===== config.mk =====
export PLATFORM = asap7
export DESIGN_NAME = mem_access
export DESIGN_NICKNAME = d
export VERILOG_FILES = /design/src/rtl/mem_access.sv
export SDC_FILE = /design/constraint.sdc
export NUM_CORES = 1
export LEC_CHECK = 0
export BUFFER_PORTS_ARGS = -buffer_cell BUFx3_ASAP7_75t_R
export CAP_MARGIN = 20
export CORE_MARGIN = 1.5
export CORE_UTILIZATION = 53
export CORNER = WC
export DETAILED_ROUTE_END_ITERATION = 8
export PLACE_DENSITY = 0.91
export SYNTH_ARGS = -nofsm -noshare
export SYNTH_HDL_FRONTEND = slang
export SYNTH_SLANG_ARGS = --single-unit

===== constraint.sdc =====
# times in ps, capacitances in fF
create_clock -name clk -period 1010 [get_ports clk]
set_clock_uncertainty 10 [all_clocks]
set_input_delay 151.5 -clock clk [delete_from_list [all_inputs] [get_ports clk]]
set_output_delay 151.5 -clock clk [all_outputs]
set_load 0.5 [all_outputs]

===== src/rtl/mem_access.sv =====
// mem_access: pipeline memory stage with req/ack data port and MEM/WB register.
// Holds the pipeline while a load or store waits for the memory acknowledge.
module mem_access #(
    parameter int ADDR_W = 32
) (
    input  logic              clk,
    input  logic              rst,
    input  logic              valid_i,
    input  logic              cregwa_i,
    input  logic [1:0]        cregwd_i,
    input  logic              regwe_i,
    input  logic [4:0]        rt_i,
    input  logic [4:0]        rd_i,
    input  logic [31:0]       aluout_i,
    input  logic              memre_i,
    input  logic              memwe_i,
    input  logic [1:0]        memsz_i,
    input  logic              memsx_i,
    input  logic [31:0]       wdata_i,
    output logic              stall_o,
    output logic              dm_req_o,
    output logic              dm_we_o,
    output logic [3:0]        dm_be_o,
    output logic [ADDR_W-1:0] dm_addr_o,
    output logic [31:0]       dm_wdata_o,
    input  logic              dm_ack_i,
    input  logic [31:0]       dm_rdata_i,
    output logic              valid_o,
    output logic              cregwa_o,
    output logic [1:0]        cregwd_o,
    output logic              regwe_o,
    output logic [4:0]        rt_o,
    output logic [4:0]        rd_o,
    output logic [31:0]       aluout_o,
    output logic [31:0]       memrd_o,
    output logic              misalign_o
);

    typedef enum logic {
        IDLE,
        BUSY
    } state_t;

    state_t state_q, state_d;

    logic              req_q, req_d;
    logic              we_q, we_d;
    logic [3:0]        be_q, be_d;
    logic [ADDR_W-1:0] addr_q, addr_d;
    logic [31:0]       wdata_q, wdata_d;
    logic [1:0]        sz_q, sz_d;
    logic              sx_q, sx_d;
    logic [1:0]        lane_q, lane_d;

    logic              valid_q, valid_d;
    logic              cregwa_q, cregwa_d;
    logic [1:0]        cregwd_q, cregwd_d;
    logic              regwe_q, regwe_d;
    logic [4:0]        rt_q, rt_d;
    logic [4:0]        rd_q, rd_d;
    logic [31:0]       aluout_q, aluout_d;
    logic [31:0]       memrd_q, memrd_d;
    logic              mis_q, mis_d;

    logic [1:0]  lane;
    logic        is_mem, is_byte, is_half, is_word, misal;
    logic [3:0]  st_be;
    logic [31:0] st_data;
    logic [7:0]  ld_b;
    logic [15:0] ld_h;
    logic [31:0] ld_data;

    assign lane    = aluout_i[1:0];
    assign is_mem  = memre_i | memwe_i;
    assign is_byte = (memsz_i == 2'b00);
    assign is_half = (memsz_i == 2'b01);
    assign is_word = memsz_i[1];
    assign misal   = (is_half & lane[0]) | (is_word & (lane != 2'b00));

    always_comb begin
        st_be   = 4'b1111;
        st_data = wdata_i;
        if (is_byte) begin
            st_be   = 4'b0001 << lane;
            st_data = {4{wdata_i[7:0]}};
        end else if (is_half) begin
            st_be   = lane[1] ? 4'b1100 : 4'b0011;
            st_data = {2{wdata_i[15:0]}};
        end
    end

    // Load extraction uses the latched size/lane, not the live inputs
    assign ld_b = dm_rdata_i[{lane_q, 3'b000} +: 8];
    assign ld_h = lane_q[1] ? dm_rdata_i[31:16] : dm_rdata_i[15:0];

    always_comb begin
        ld_data = dm_rdata_i;
        if (sz_q == 2'b00)
            ld_data = {{24{sx_q & ld_b[7]}}, ld_b};
        else if (sz_q == 2'b01)
            ld_data = {{16{sx_q & ld_h[15]}}, ld_h};
    end

    always_comb begin
        state_d  = state_q;
        stall_o  = 1'b0;
        req_d    = req_q;
        we_d     = we_q;
        be_d     = be_q;
        addr_d   = addr_q;
        wdata_d  = wdata_q;
        sz_d     = sz_q;
        sx_d     = sx_q;
        lane_d   = lane_q;
        valid_d  = 1'b0;
        regwe_d  = 1'b0;
        mis_d    = 1'b0;
        cregwa_d = cregwa_q;
        cregwd_d = cregwd_q;
        rt_d     = rt_q;
        rd_d     = rd_q;
        aluout_d = aluout_q;
        memrd_d  = memrd_q;
        unique case (state_q)
            IDLE: begin
                if (valid_i && is_mem && !misal) begin
                    stall_o = 1'b1;
                    state_d = BUSY;
                    req_d   = 1'b1;
                    we_d    = memwe_i;
                    be_d    = memwe_i ? st_be : 4'b0000;
                    addr_d  = {aluout_i[ADDR_W-1:2], 2'b00};
                    wdata_d = memwe_i ? st_data : 32'h0;
                    sz_d    = memsz_i;
                    sx_d    = memsx_i;
                    lane_d  = lane;
                end else begin
                    valid_d  = valid_i;
                    regwe_d  = valid_i & regwe_i & ~(is_mem & misal);
                    mis_d    = valid_i & is_mem & misal;
                    cregwa_d = cregwa_i;
                    cregwd_d = cregwd_i;
                    rt_d     = rt_i;
                    rd_d     = rd_i;
                    aluout_d = aluout_i;
                    memrd_d  = 32'h0;
                end
            end
            BUSY: begin
                if (dm_ack_i) begin
                    // Upstream still holds the entry, so it is loaded from inputs
                    state_d  = IDLE;
                    req_d    = 1'b0;
                    we_d     = 1'b0;
                    be_d     = 4'b0000;
                    valid_d  = valid_i;
                    regwe_d  = valid_i & regwe_i;
                    cregwa_d = cregwa_i;
                    cregwd_d = cregwd_i;
                    rt_d     = rt_i;
                    rd_d     = rd_i;
                    aluout_d = aluout_i;
                    memrd_d  = we_q ? 32'h0 : ld_data;
                end else begin
                    stall_o = 1'b1;
                end
            end
            default: state_d = IDLE;
        endcase
    end

    always_ff @(posedge clk or posedge rst) begin
        if (rst) begin
            state_q  <= IDLE;
            req_q    <= 1'b0;
            we_q     <= 1'b0;
            be_q     <= 4'b0000;
            addr_q   <= '0;
            wdata_q  <= 32'h0;
            sz_q     <= 2'b00;
            sx_q     <= 1'b0;
            lane_q   <= 2'b00;
            valid_q  <= 1'b0;
            cregwa_q <= 1'b0;
            cregwd_q <= 2'b00;
            regwe_q  <= 1'b0;
            rt_q     <= 5'd0;
            rd_q     <= 5'd0;
            aluout_q <= 32'h0;
            memrd_q  <= 32'h0;
            mis_q    <= 1'b0;
        end else begin
            state_q  <= state_d;
            req_q    <= req_d;
            we_q     <= we_d;
            be_q     <= be_d;
            addr_q   <= addr_d;
            wdata_q  <= wdata_d;
            sz_q     <= sz_d;
            sx_q     <= sx_d;
            lane_q   <= lane_d;
            valid_q  <= valid_d;
            cregwa_q <= cregwa_d;
            cregwd_q <= cregwd_d;
            regwe_q  <= regwe_d;
            rt_q     <= rt_d;
            rd_q     <= rd_d;
            aluout_q <= aluout_d;
            memrd_q  <= memrd_d;
            mis_q    <= mis_d;
        end
    end

    assign dm_req_o   = req_q;
    assign dm_we_o    = we_q;
    assign dm_be_o    = be_q;
    assign dm_addr_o  = addr_q;
    assign dm_wdata_o = wdata_q;
    assign valid_o    = valid_q;
    assign cregwa_o   = cregwa_q;
    assign cregwd_o   = cregwd_q;
    assign regwe_o    = regwe_q;
    assign rt_o       = rt_q;
    assign rd_o       = rd_q;
    assign aluout_o   = aluout_q;
    assign memrd_o    = memrd_q;
    assign misalign_o = mis_q;

endmodule


# --- Word-level counts from Yosys, hierarchy flattened ---
# Index checks and enable logic that the tools add are counted.
word_totals:
  register_bits: 154
  elab_cells: 95
  in_bits: 119
op_classes:
  n_reduce_logical: 9
  muxes: 48
  bitwise: 13
  eq_ne: 5
  shift: 2
op_table:
  columns: ["op", "count"]
  rows:
  - ["$mux 32", 10]
  - ["$pmux 32 s2", 2]
  - ["$shiftx 32x6->8", 1]
  - ["$mux 4", 6]
  - ["$mux 5", 4]
  - ["$pmux 5 s2", 2]
  - ["$mux 16", 1]
  - ["$mux 1", 13]
  - ["$pmux 1 s2", 6]
  - ["$and 1x1->1", 9]
  - ["$pmux 4 s2", 1]
  - ["$ne 2x2->1 const B", 3]
  - ["$reduce_and 2->1", 3]
  - ["$eq 2x1->1 const B", 2]
  - ["$logic_not 2->1", 2]
  - ["$mux 2", 2]
  - ["$pmux 2 s2", 1]
  - ["$shl 1x2->4 const A", 1]
  - ["$logic_and 1x1->1", 2]
  - ["$not 1->1", 2]
  - ["$or 1x1->1", 2]
  - ["$reduce_bool 2->1", 1]
  - ["$logic_not 1->1", 1]

# --- Logic depth before layout (Yosys ltp) ---
# Gate-level depths: netlist of the first run.
depth:
  ltp_word: 8
  mapped_depth: 9

# --- Worst setup path before layout of the first run ---
# Ideal clock, no wire load.
synth_timing:
  path_type: "input to output"
  from: "in memsz_i[1]"
  to: "out stall_o"
  stages: 7
  path_slack_ps: 425.5
  path_buffers: 4
  required_ps: 848.5
  arrival_time_ps: 423.0
  cell_sequence: "BUFx3 > OA21x2 > OR4x1 > BUFx3 > OAI21x1 > BUFx6f > BUFx6f"
synth_via:
  elab_chain_len: 7
  elab_cells_between_ends: 8
  cone_classes: "eq/ne (1); mux (2); bitwise (3); reduce/logical (2)"
synth_rtl:
  columns: ["item", "line", "source"]
  rows:
  - ["start: declaration", "17", "input logic [1:0] memsz_i,"]
  - ["$eq 2x1->1", "76", "assign is_half = (memsz_i == 2'b01);"]
  - ["$and 1x1->1", "78", "assign misal = (is_half & lane[0]) | (is_word & (lane != 2'b00));"]
  - ["$or 1x1->1 *", "78", null]
  - ["$logic_not 1->1 *", "126", "if (valid_i && is_mem && !misal) begin"]
  - ["$logic_and 1x1->1 *", "126", null]
  - ["$mux 1 *", "126", null]
  - ["$pmux 1 s2 *", "124", "unique case (state_q)"]
  - ["end: declaration", "20", "output logic stall_o,"]
# Mark *: on every way between the ends. The rest lies on a longest branch, timed or not.

# --- Worst setup path in the final report of the first run ---
layout_timing:
  from: "reg state_q"
  to: "out stall_o"
layout_via:
  elab_chain_len: 2
layout_rtl:
  columns: ["item", "line", "source"]
  rows:
  - ["start: declaration", "44", "state_t state_q, state_d;"]
  - ["start signal: assignment", "193", "state_q <= state_d;"]
  - ["$not 1->1 (no source line)", null, null]
  - ["$pmux 1 s2 *", "124", null]
# Marks and branches as above.

==> metrics, run 1 <==
Hold Path Depth 2; vias per inst 6.71; pre-CTS WS 331 ps; combinational power share 0.315; clock net sink count 154; Int Power 289 uW; Final TNS setup 0 ps; Top Ports 270; Worst EP arrival 485 ps; die width 17.6 microns; gp weighted congestion 0.562; Final Hold Viols 0; WL/cell 2.16 microns; FILL cells 1059; CP startpoint kind register; Root Driver BUFx4; RR Startpoint state_q$_DFF_PP0_; All-Layer GR Usage 0.109; cell area after synthesis 113 sq um; Cell Rows 53; Commonest cells post-synth 165 x INVx1, 154 x DFFASRHQNx1, 83 x OA21x2; Power Density 2880 nW/um^2; later-pin clock latency in the skew report 122 ps; max_cap viols 0; worst slew pin tran 248 ps; number of H-tree levels 4; Die Span Y 17.6 microns; ANT nets after route 0; post-synthesis cell count 799; Crit Path Class reg -> out; status completed; die area 309 sq um; starting density of the core 0.542; wirelength, routed 2.80 mm; hold buffer count at cts 0; Final min period 646 ps; Max transition margin 0.225; peak ir drop on the vdd network 1.05 mV; Synth Warn # 1; pin count of the biggest net entering global routing 71; Final HPWL DP 2.12 mm; Post-CTS Setup Inserts 0; Switching Fraction 0.310; Final #Nets 1298; Pre-Repair DR Iteration Count 5; Ant. Diodes 0; Highest Clock Rate 1550 MHz; fin. max-slew vios 0; synth unique cells 26; Final period util 0.640; grt ovf 0; sw power 131 uW; clock power share 0.307; first-pass GRT wire length 4.26 mm; LEAKAGE 1510 nW; share of cells above drive strength 1 0.431; Hold Path Origin regwe_i; Sequential cell area 58.4 sq um; CTS buffer count 17; routed vias 8715; CTS resizes 0; RSZ-0062 raised after global routing no; Final Worst Setup Slack 364 ps; sequential share of the synthesized area 0.518; area occupied by multi-input gates 41.4 sq um; most common cell in the netlist INVx1; ys flop type DFFASRHQNx1; Worst Hold Class in -> reg; Mean Syn Cell Area 0.141 sq um; Crit Path Max Fanout 19; Residual DRC 0; top cell type by total area after synthesis DFFASRHQNx1; CTS clk-pin slew, worst paths 24 ps; #FFs+latches synth 154; setup violators final 0; Area Overhead vs Synth 30.1%; top cell type's share of synthesized area 0.518; CP Capture Type output pin; I/O Buffers 267; Reg power frac 0.378; CTS tree built; core box area 208 sq um; cells on worst reg2reg path 5; Initial DRC Count 223; reg2reg end memrd_o[5]$_DFFE_PP0P_; Req. time, crit path 849 ps; clock tree buffer depth 2; worst hold endpoint regwe_o$_DFF_PP0_; reg2reg setup slack 451 ps; top cells by area, synth DFFASRHQNx1 52%, OA21x2 7.5%, INVx1 6.4%; vias in the first global route 8098; ys async rst share 1.00
registers in the layout (all words and copies together) (netlist names):
name        cells
sz_q            2
dm_wdata_o     32
aluout_o       32
misalign_o      1
cregwa_o        1
dm_req_o        1
dm_be_o         4
state_q         1
memrd_o        32
valid_o         1
rt_o            5
dm_we_o         1
cregwd_o        2
lane_q          2
dm_addr_o      30
rd_o            5
regwe_o         1
sx_q            1
power by group through the flow:
stage | sequential (mW) | combinational, mW | clock (mW)
floorplan | 0.160 | 0.0851 | 0
global placement | 0.161 | 0.131 | 0
detailed placement | 0.162 | 0.133 | 0
CTS | 0.159 | 0.134 | 0.130
global route | 0.160 | 0.140 | 0.135
finish | 0.159 | 0.133 | 0.130
area by class of cell:
| cell class | instances | area share |
|---|---|---|
| clock inverter | 12 | 0.0114 |
| timing repair buffer | 275 | 0.164 |
| tap | 106 | 0.0211 |
| clock buffer | 20 | 0.0269 |
| inverter | 166 | 0.0499 |
| sequential | 154 | 0.398 |
| tie | 156 | 0.0465 |
| multi-input combinational | 409 | 0.282 |
cell families after synthesis:
kind of cell,share of synthesized area
AO/OA/AOI/OAI,0.224
other,0.000776
buffers and inverters,0.114
AND/OR/NAND/NOR,0.143
flip-flops,0.518
metrics by stage:
step	utilization	instance area, sq um	total power [mW]	hold WS [ps]	cells
final	0.706	147	0.422	39.8	1298
after global routing	0.706	147	0.436	31.0	1298
after CTS	0.706	147	0.423	37.0	1298
after detailed placement	0.678	141	0.294	74.5	1266
after global placement	0.678	141	0.293	73.5	1266
after floorplan	-	119	0.245	69.9	953
per-layer routing:
metal / GRT usage / part of all wire / vias up / wire (microns)
M3: 0.214 / 0.48 / 749 / 1340
M6: 0 / 0 / 0 / 0
M5: 0.0464 / 0.066 / 0 / 186
M1: - / - / 3153 / -
M7: 0 / 0 / - / 0
M2: 0.229 / 0.32 / 4641 / 883
M4: 0.0469 / 0.14 / 172 / 395
worst max-delay path by stage:
| stage | cells after the start | start | end |
|---|---|---|---|
| 6_report | 4 | state_q$_DFF_PP0_ | stall_o |
| 5_1_grt | 4 | state_q$_DFF_PP0_ | stall_o |
| 4_1_cts | 4 | state_q$_DFF_PP0_ | stall_o |
| 3_5_place_dp | 7 | memsz_i[1] | dm_be_o[0]$_DFFE_PP0P_ |
| 3_3_place_gp | 7 | memsz_i[1] | dm_be_o[0]$_DFFE_PP0P_ |
| 2_1_floorplan | 1 | rst | aluout_o[0]$_DFFE_PP0P_ |
worst max-delay path: stages, from the launching register on:
cell	delay, ps
DFFASRHQNx1	123
NAND2x1	48
OR4x1	43
OAI21x1	86
BUFx3	60
cell usage in the layout, fill, tap and decap left out, types with 5 or more instances in the layout:
cell and instances:
OR2x2 62, AO32x1 21, TIEHIx1 154, NAND2x1 56
AO22x1 25, BUFx3 269, NOR2x1 5, AO221x1 31
AOI21x1 7, DFFASRHQNx1 154, AO21x1 40, OAI21x1 9
BUFx10 18, AND2x2 50, INVx1 164, OA211x2 10
OA21x2 83
No activity file was read; power rests on OpenSTA's default activity.
==> run 2: changes to the inputs <==
Settings changed: ABC_AREA set to 1, CORE_UTILIZATION 53 to 49, PLACE_DENSITY 0.91 to 0.88.
Clock period 1010 ps to 560 ps, I/O delays scaled along.
==> run 2 against run 1 <==
Effect of this change:
- utilization is 2.0 points lower
- critical path depth increased by 2
- die area up 16%
- total power increased by 99%
- critical path type unchanged
- highest routed layer unchanged
==> metrics, run 2 <==
max_cap viols 0; number of H-tree levels 4; Final #Nets 1564; Hold Path Origin cregwd_i[1]; CTS tree built; Cell Rows 58; starting density of the core 0.499; sequential share of the synthesized area 0.471; gp weighted congestion 0.559; setup violators final 0; fin. max-slew vios 0; Worst Hold Class in -> reg; share of cells above drive strength 1 0.346; Max transition margin 0.189; pre-CTS WS 53.6 ps; most common cell in the netlist INVx1; RSZ-0062 raised after global routing no; All-Layer GR Usage 0.107; core box area 249 sq um; Worst EP arrival 427 ps; #FFs+latches synth 154; CTS buffer count 17; top cell type by total area after synthesis DFFASRHQNx1; top cell type's share of synthesized area 0.471; Synth Warn # 1; Residual DRC 0; ys async rst share 1.00; die width 18.9 microns; Pre-Repair DR Iteration Count 4; Critical Path Max Stage Delay 111 ps; pin count of the biggest net entering global routing 76; Final min period 521 ps; complex-gate fraction of the synthesized area 0.265; post-synthesis cell count 921; Final Hold Viols 0; xor/xnor cell area share of the yosys netlist 0; Adder-Cell Fraction of Synth Area 0; routed vias 10091; Crit Path Max Fanout 15; Power Density 4930 nW/um^2; Die Span Y 18.9 microns; Initial DRC Count 160; most frequent cells in the layout 275 x BUFx3, 216 x INVx1, 154 x DFFASRHQNx1, 154 x TIEHIx1, 124 x BUFx2; cell area after synthesis 124 sq um; M4 WL 362 microns; WL/cell 2.05 microns; Reg power frac 0.340; sw power 312 uW; status completed; cell chain of the critical path NAND2x1, AOI21x1, OAI21x1, NAND2x1, BUFx6f, BUFx3; clock net sink count 154; Mean Syn Cell Area 0.135 sq um; Switching Fraction 0.371; I/O Buffers 267; RR Startpoint sz_q[1]$_DFFE_PP0P_; Final Worst Setup Slack 38.8 ps; Area Overhead vs Synth 37.3%; CP Capture Type output pin; clock power share 0.279; CP startpoint state_q$_DFF_PP0_; crit-path leading delay family flip-flops; worst path bufs/invs 2; post-synthesis simple-gate area fraction 0.152; CP startpoint kind register; CP max stage cell DFFASRHQNx1; Req. time, crit path 466 ps; vias in the first global route 9470; worst slew pin tran 259 ps; top cells by area, synth DFFASRHQNx1 47%, OAI21x1 8.7%, INVx1 7.7%; Final HPWL DP 2.36 mm; synth unique cells 24; Finished Core Util 0.685; Top Ports 270; die area 358 sq um; wirelength, routed 3.22 mm; Ant. Diodes 0; Tot Pwr 840 uW; first-pass GRT wire length 4.98 mm; Root Driver BUFx4; Int Power 526 uW; LEAKAGE 1770 nW; CP dominant cell by count NAND2x1; ys flop type DFFASRHQNx1; combinational power share 0.380; Commonest cells post-synth 219 x INVx1, 154 x DFFASRHQNx1, 101 x NAND2x1; later-pin clock latency in the skew report 125 ps; M3 wire len 1.66 mm; Final TNS setup 0 ps; ANT nets after route 0; Final period util 0.931; CTS clk-pin slew, worst paths 27 ps; main combinational cell family by area after synthesis compound AO/OA/AOI/OAI gates; vias per inst 6.41; most common cell after layout, fill and taps aside BUFx3; clock tree buffer depth 2; DRT M2 WL 1.01 mm; peak ir drop on the vdd network 2.25 mV; Crit Path Class reg -> out; grt ovf 0; Highest Clock Rate 1920 MHz
run 2: changes by cell type in the layout (fill, tap and decap cells not counted), sizes merged, moves of 21 or more:
cell   before  now
AND2       50   15
AO22       25    2
AO221      31    0
AO32       21    0
AOI21       7   55
BUF       295  424
INV       176  231
NAND2      56  102
NOR2        5   60
OA21       83   29
OAI21       9   93
OAI22       0   34
OR2        62   15
run 2: area by class of cell:
type,count,area (sq um)
fillers,1111,78.3
flip-flops and latches,154,58.4
multi-input cells,488,51.7
repair buffers,405,34.0
inverters,223,9.93
tie cells,156,6.82
clock buffers,19,3.65
well taps,116,3.38
clock inverters,13,2.54
run 2: what timing repair did:
action | 4_1_cts | 5_1_grt
gates resized for setup | 0 | 0
hold buffers | 92 | 14
endpoints found under the hold margin | 156 | 14
setup buffers | 0 | 2
setup endpoints to repair | 0 | 1
run 2: cell families after synthesis:
| kind of cell | after synthesis |
|---|---|
| DFF | 154 |
| other | 2 |
| AOI/OAI and AO/OA | 280 |
| buffers and inverters | 277 |
| and+or+nand+nor | 208 |
run 2: per-stage QoR:
| step | hold WS, ps | instances | area [sq um] |
|---|---|---|---|
| 3_3_place_gp | 72.0 | 1434 | 156 |
| 6_report | 3.84 | 1574 | 170 |
| 2_1_floorplan | 69.4 | 1075 | 131 |
| 3_5_place_dp | 72.2 | 1434 | 156 |
| 5_1_grt | 0.138 | 1574 | 170 |
| 4_1_cts | 0.255 | 1558 | 169 |
run 2: power by group through the flow:
stage	logic, mW	registers, mW	clock network (mW)
floorplan	0.202	0.284	0
global placement	0.305	0.289	0
detailed placement	0.308	0.289	0
CTS	0.318	0.285	0.236
global route	0.336	0.288	0.244
finish	0.319	0.286	0.235
run 2: final timing paths:
| check | endpoint | slack [ps] | cells after the start |
|---|---|---|---|
| max | stall_o | 39 | 6 |
| min | cregwd_o[1]$_DFFE_PP0P_ | 4 | 4 |
| max reg2reg | memrd_o[28]$_DFFE_PP0P_ | 94 | 6 |
| min reg2reg | dm_wdata_o[23]$_DFFE_PP0P_ | 71 | 1 |
| max in group asynchronous | memrd_o[5]$_DFFE_PP0P_ | 340 | 4 |
| min in group asynchronous | memrd_o[26]$_DFFE_PP0P_ | 14 | 3 |
run 2: per-layer routing:
metal,global-route usage,vias up,share of wire
M6,0,0,0
M1,-,3742,-
M4,0.0386,201,0.11
M3,0.228,737,0.52
M7,0,-,0
M5,0.0397,0,0.058
M2,0.219,5411,0.31
run 2: worst reg2reg max path, delay by kind of cell, from the launching register on:
kind,cells,stage delay (ps)
AO/OA/AOI/OAI,4,211
flip-flops,1,121
buffers and inverters,1,32
AND/OR/NAND/NOR,1,53
==> run 3: changes to the inputs <==
Settings changed: BUFFER_PORTS_ARGS -buffer_cell BUFx3_ASAP7_75t_R to unset, CORE_UTILIZATION 49 to 53, DONT_BUFFER_PORTS set to 1, PLACE_DENSITY 0.88 to 0.82.
==> run 3 against run 2 <==
Effect of this change:
- wire length shrank 2.2%
- sequential cell count did not move
- global-route usage grew 0.28 points
- clock power increased by 3%
- critical path type unchanged
==> metrics, run 3 (synthesis gave the netlist of run 2 again) <==
status completed; CTS clk-pin slew, worst paths 27 ps; fin. max-slew vios 0; Initial DRC Count 223; Hold Path Depth 4; pin count of the biggest net entering global routing 87; Residual DRC 0; Cell Rows 56; Final min period 534 ps; routed vias 9908; Area Overhead vs Synth 28.8%; Worst Hold Class in -> reg; M3 wire len 1.57 mm; Root Driver BUFx4; setup violators final 0; FILL cells 1007; Crit Path Max Fanout 49; core box area 231 sq um; Crit Path Class reg -> out; I/O Buffers 0; share of cells above drive strength 1 0.297; Req. time, crit path 466 ps; LEAKAGE 1480 nW; CP max stage cell DFFASRHQNx1; Highest Clock Rate 1870 MHz; Hold Path Origin aluout_i[20]; vias in the first global route 8902; Final TNS setup 0 ps; later-pin clock latency in the skew report 125 ps; Final period util 0.953; M4 WL 455 microns; WL/cell 2.15 microns; RSZ-0062 raised after global routing no; reg2reg setup slack 46 ps; Top Ports 270; All-Layer GR Usage 0.110; crit-path leading delay family flip-flops; clock net sink count 154; Post-CTS Setup Inserts 0; wirelength, routed 3.15 mm; Die Span Y 18.3 microns; CP startpoint kind register; grt ovf 0; number of H-tree levels 4; Area after DPL 132 sq um; CTS buffer count 17; Critical Path Max Stage Delay 110 ps; worst path bufs/invs 1; first-pass GRT wire length 4.78 mm; Final Hold Viols 0; ANT nets after route 0; gp weighted congestion 0.577; vias per inst 6.75; cell chain of the critical path NAND2x1, AOI21x1, OAI21x1, NAND2x1, BUFx10; worst hold endpoint aluout_o[20]$_DFFE_PP0P_; CTS tree built; most frequent cells in the layout 294 x BUFx2, 216 x INVx1, 154 x DFFASRHQNx1, 154 x TIEHIx1, 101 x NAND2x1; Ant. Diodes 0; starting density of the core 0.537; most common cell after layout, fill and taps aside BUFx2; die area 335 sq um; Pre-Repair DR Iteration Count 4; clock tree buffer depth 2; DRT M2 WL 935 microns; max_cap viols 0; peak ir drop on the vdd network 2.45 mV; Final HPWL DP 2.12 mm; reg2reg end rt_o[4]$_DFFE_PP0P_; Final #Nets 1462; Worst EP arrival 440 ps; RR Startpoint state_q$_DFF_PP0_; Max transition margin 0.180; CP dominant cell by count NAND2x1; fin area 160 sq um; CP Capture Type output pin; worst slew pin tran 263 ps; cells on worst reg2reg path 10; Power Density 5000 nW/um^2; die width 18.3 microns
run 3: worst reg2reg max path: cells and delay by family, from the launching register on:
kind / cells / stage delay (ps)
buffers and inverters: 4 / 175
AO/OA/AOI/OAI: 3 / 81
AND/OR/NAND/NOR: 3 / 111
flip-flops: 1 / 104
run 3: timing repair:
item	in CTS	in global routing
gates resized for setup	0	2
endpoints found under the hold margin	233	35
endpoints found under the setup margin	0	1
hold buffers	238	42
run 3: area by class of cell:
cell class | count | area (sq um) | area share
Clock buffer | 17 | 3.37 | 0.0211
Clock inverter | 15 | 3.69 | 0.0231
Inverter | 223 | 9.93 | 0.0622
Multi-Input combinational cell | 488 | 51.7 | 0.324
Sequential cell | 154 | 58.4 | 0.365
Tap cell | 112 | 3.27 | 0.0204
Tie cell | 156 | 6.82 | 0.0427
Timing Repair Buffer | 303 | 22.6 | 0.141
run 3: power breakdown:
part           switching [mW]  internal, mW
Sequential             0.0261         0.260
Combinational           0.160         0.108
Clock                   0.125         0.117
Total                   0.311         0.485
run 3: metrics by stage:
step,setup WS (ps),hold slack [ps],instances,power (mW),utilization
detailed placement,76.2,72.3,1156,0.514,0.572
finish,26.5,5.00,1468,0.798,0.691
global route,4.95,0.0172,1468,0.826,0.691
global placement,84.9,71.7,1156,0.510,0.572
CTS,11.3,-24.9,1426,0.792,0.678
floorplan,93.9,69.4,1075,0.485,-
run 3: worst max-delay path by stage:
stage | start | endpoint | slack [ps] | cells past startpoint
detailed placement | aluout_i[1] | dm_be_o[0]$_DFFE_PP0P_ | 76 | 7
finish | state_q$_DFF_PP0_ | stall_o | 26 | 5
floorplan | memsz_i[1] | stall_o | 94 | 7
CTS | state_q$_DFF_PP0_ | stall_o | 11 | 5
global route | state_q$_DFF_PP0_ | stall_o | 5 | 5
global placement | aluout_i[1] | dm_be_o[0]$_DFFE_PP0P_ | 85 | 7
run 3: routing by layer:
metal | vias to the layer above | GRT usage
M3 | 891 | 0.228
M4 | 202 | 0.0514
M1 | 3538 | -
M6 | 0 | 0
M2 | 5275 | 0.221
M7 | - | 0
M5 | 2 | 0.0406
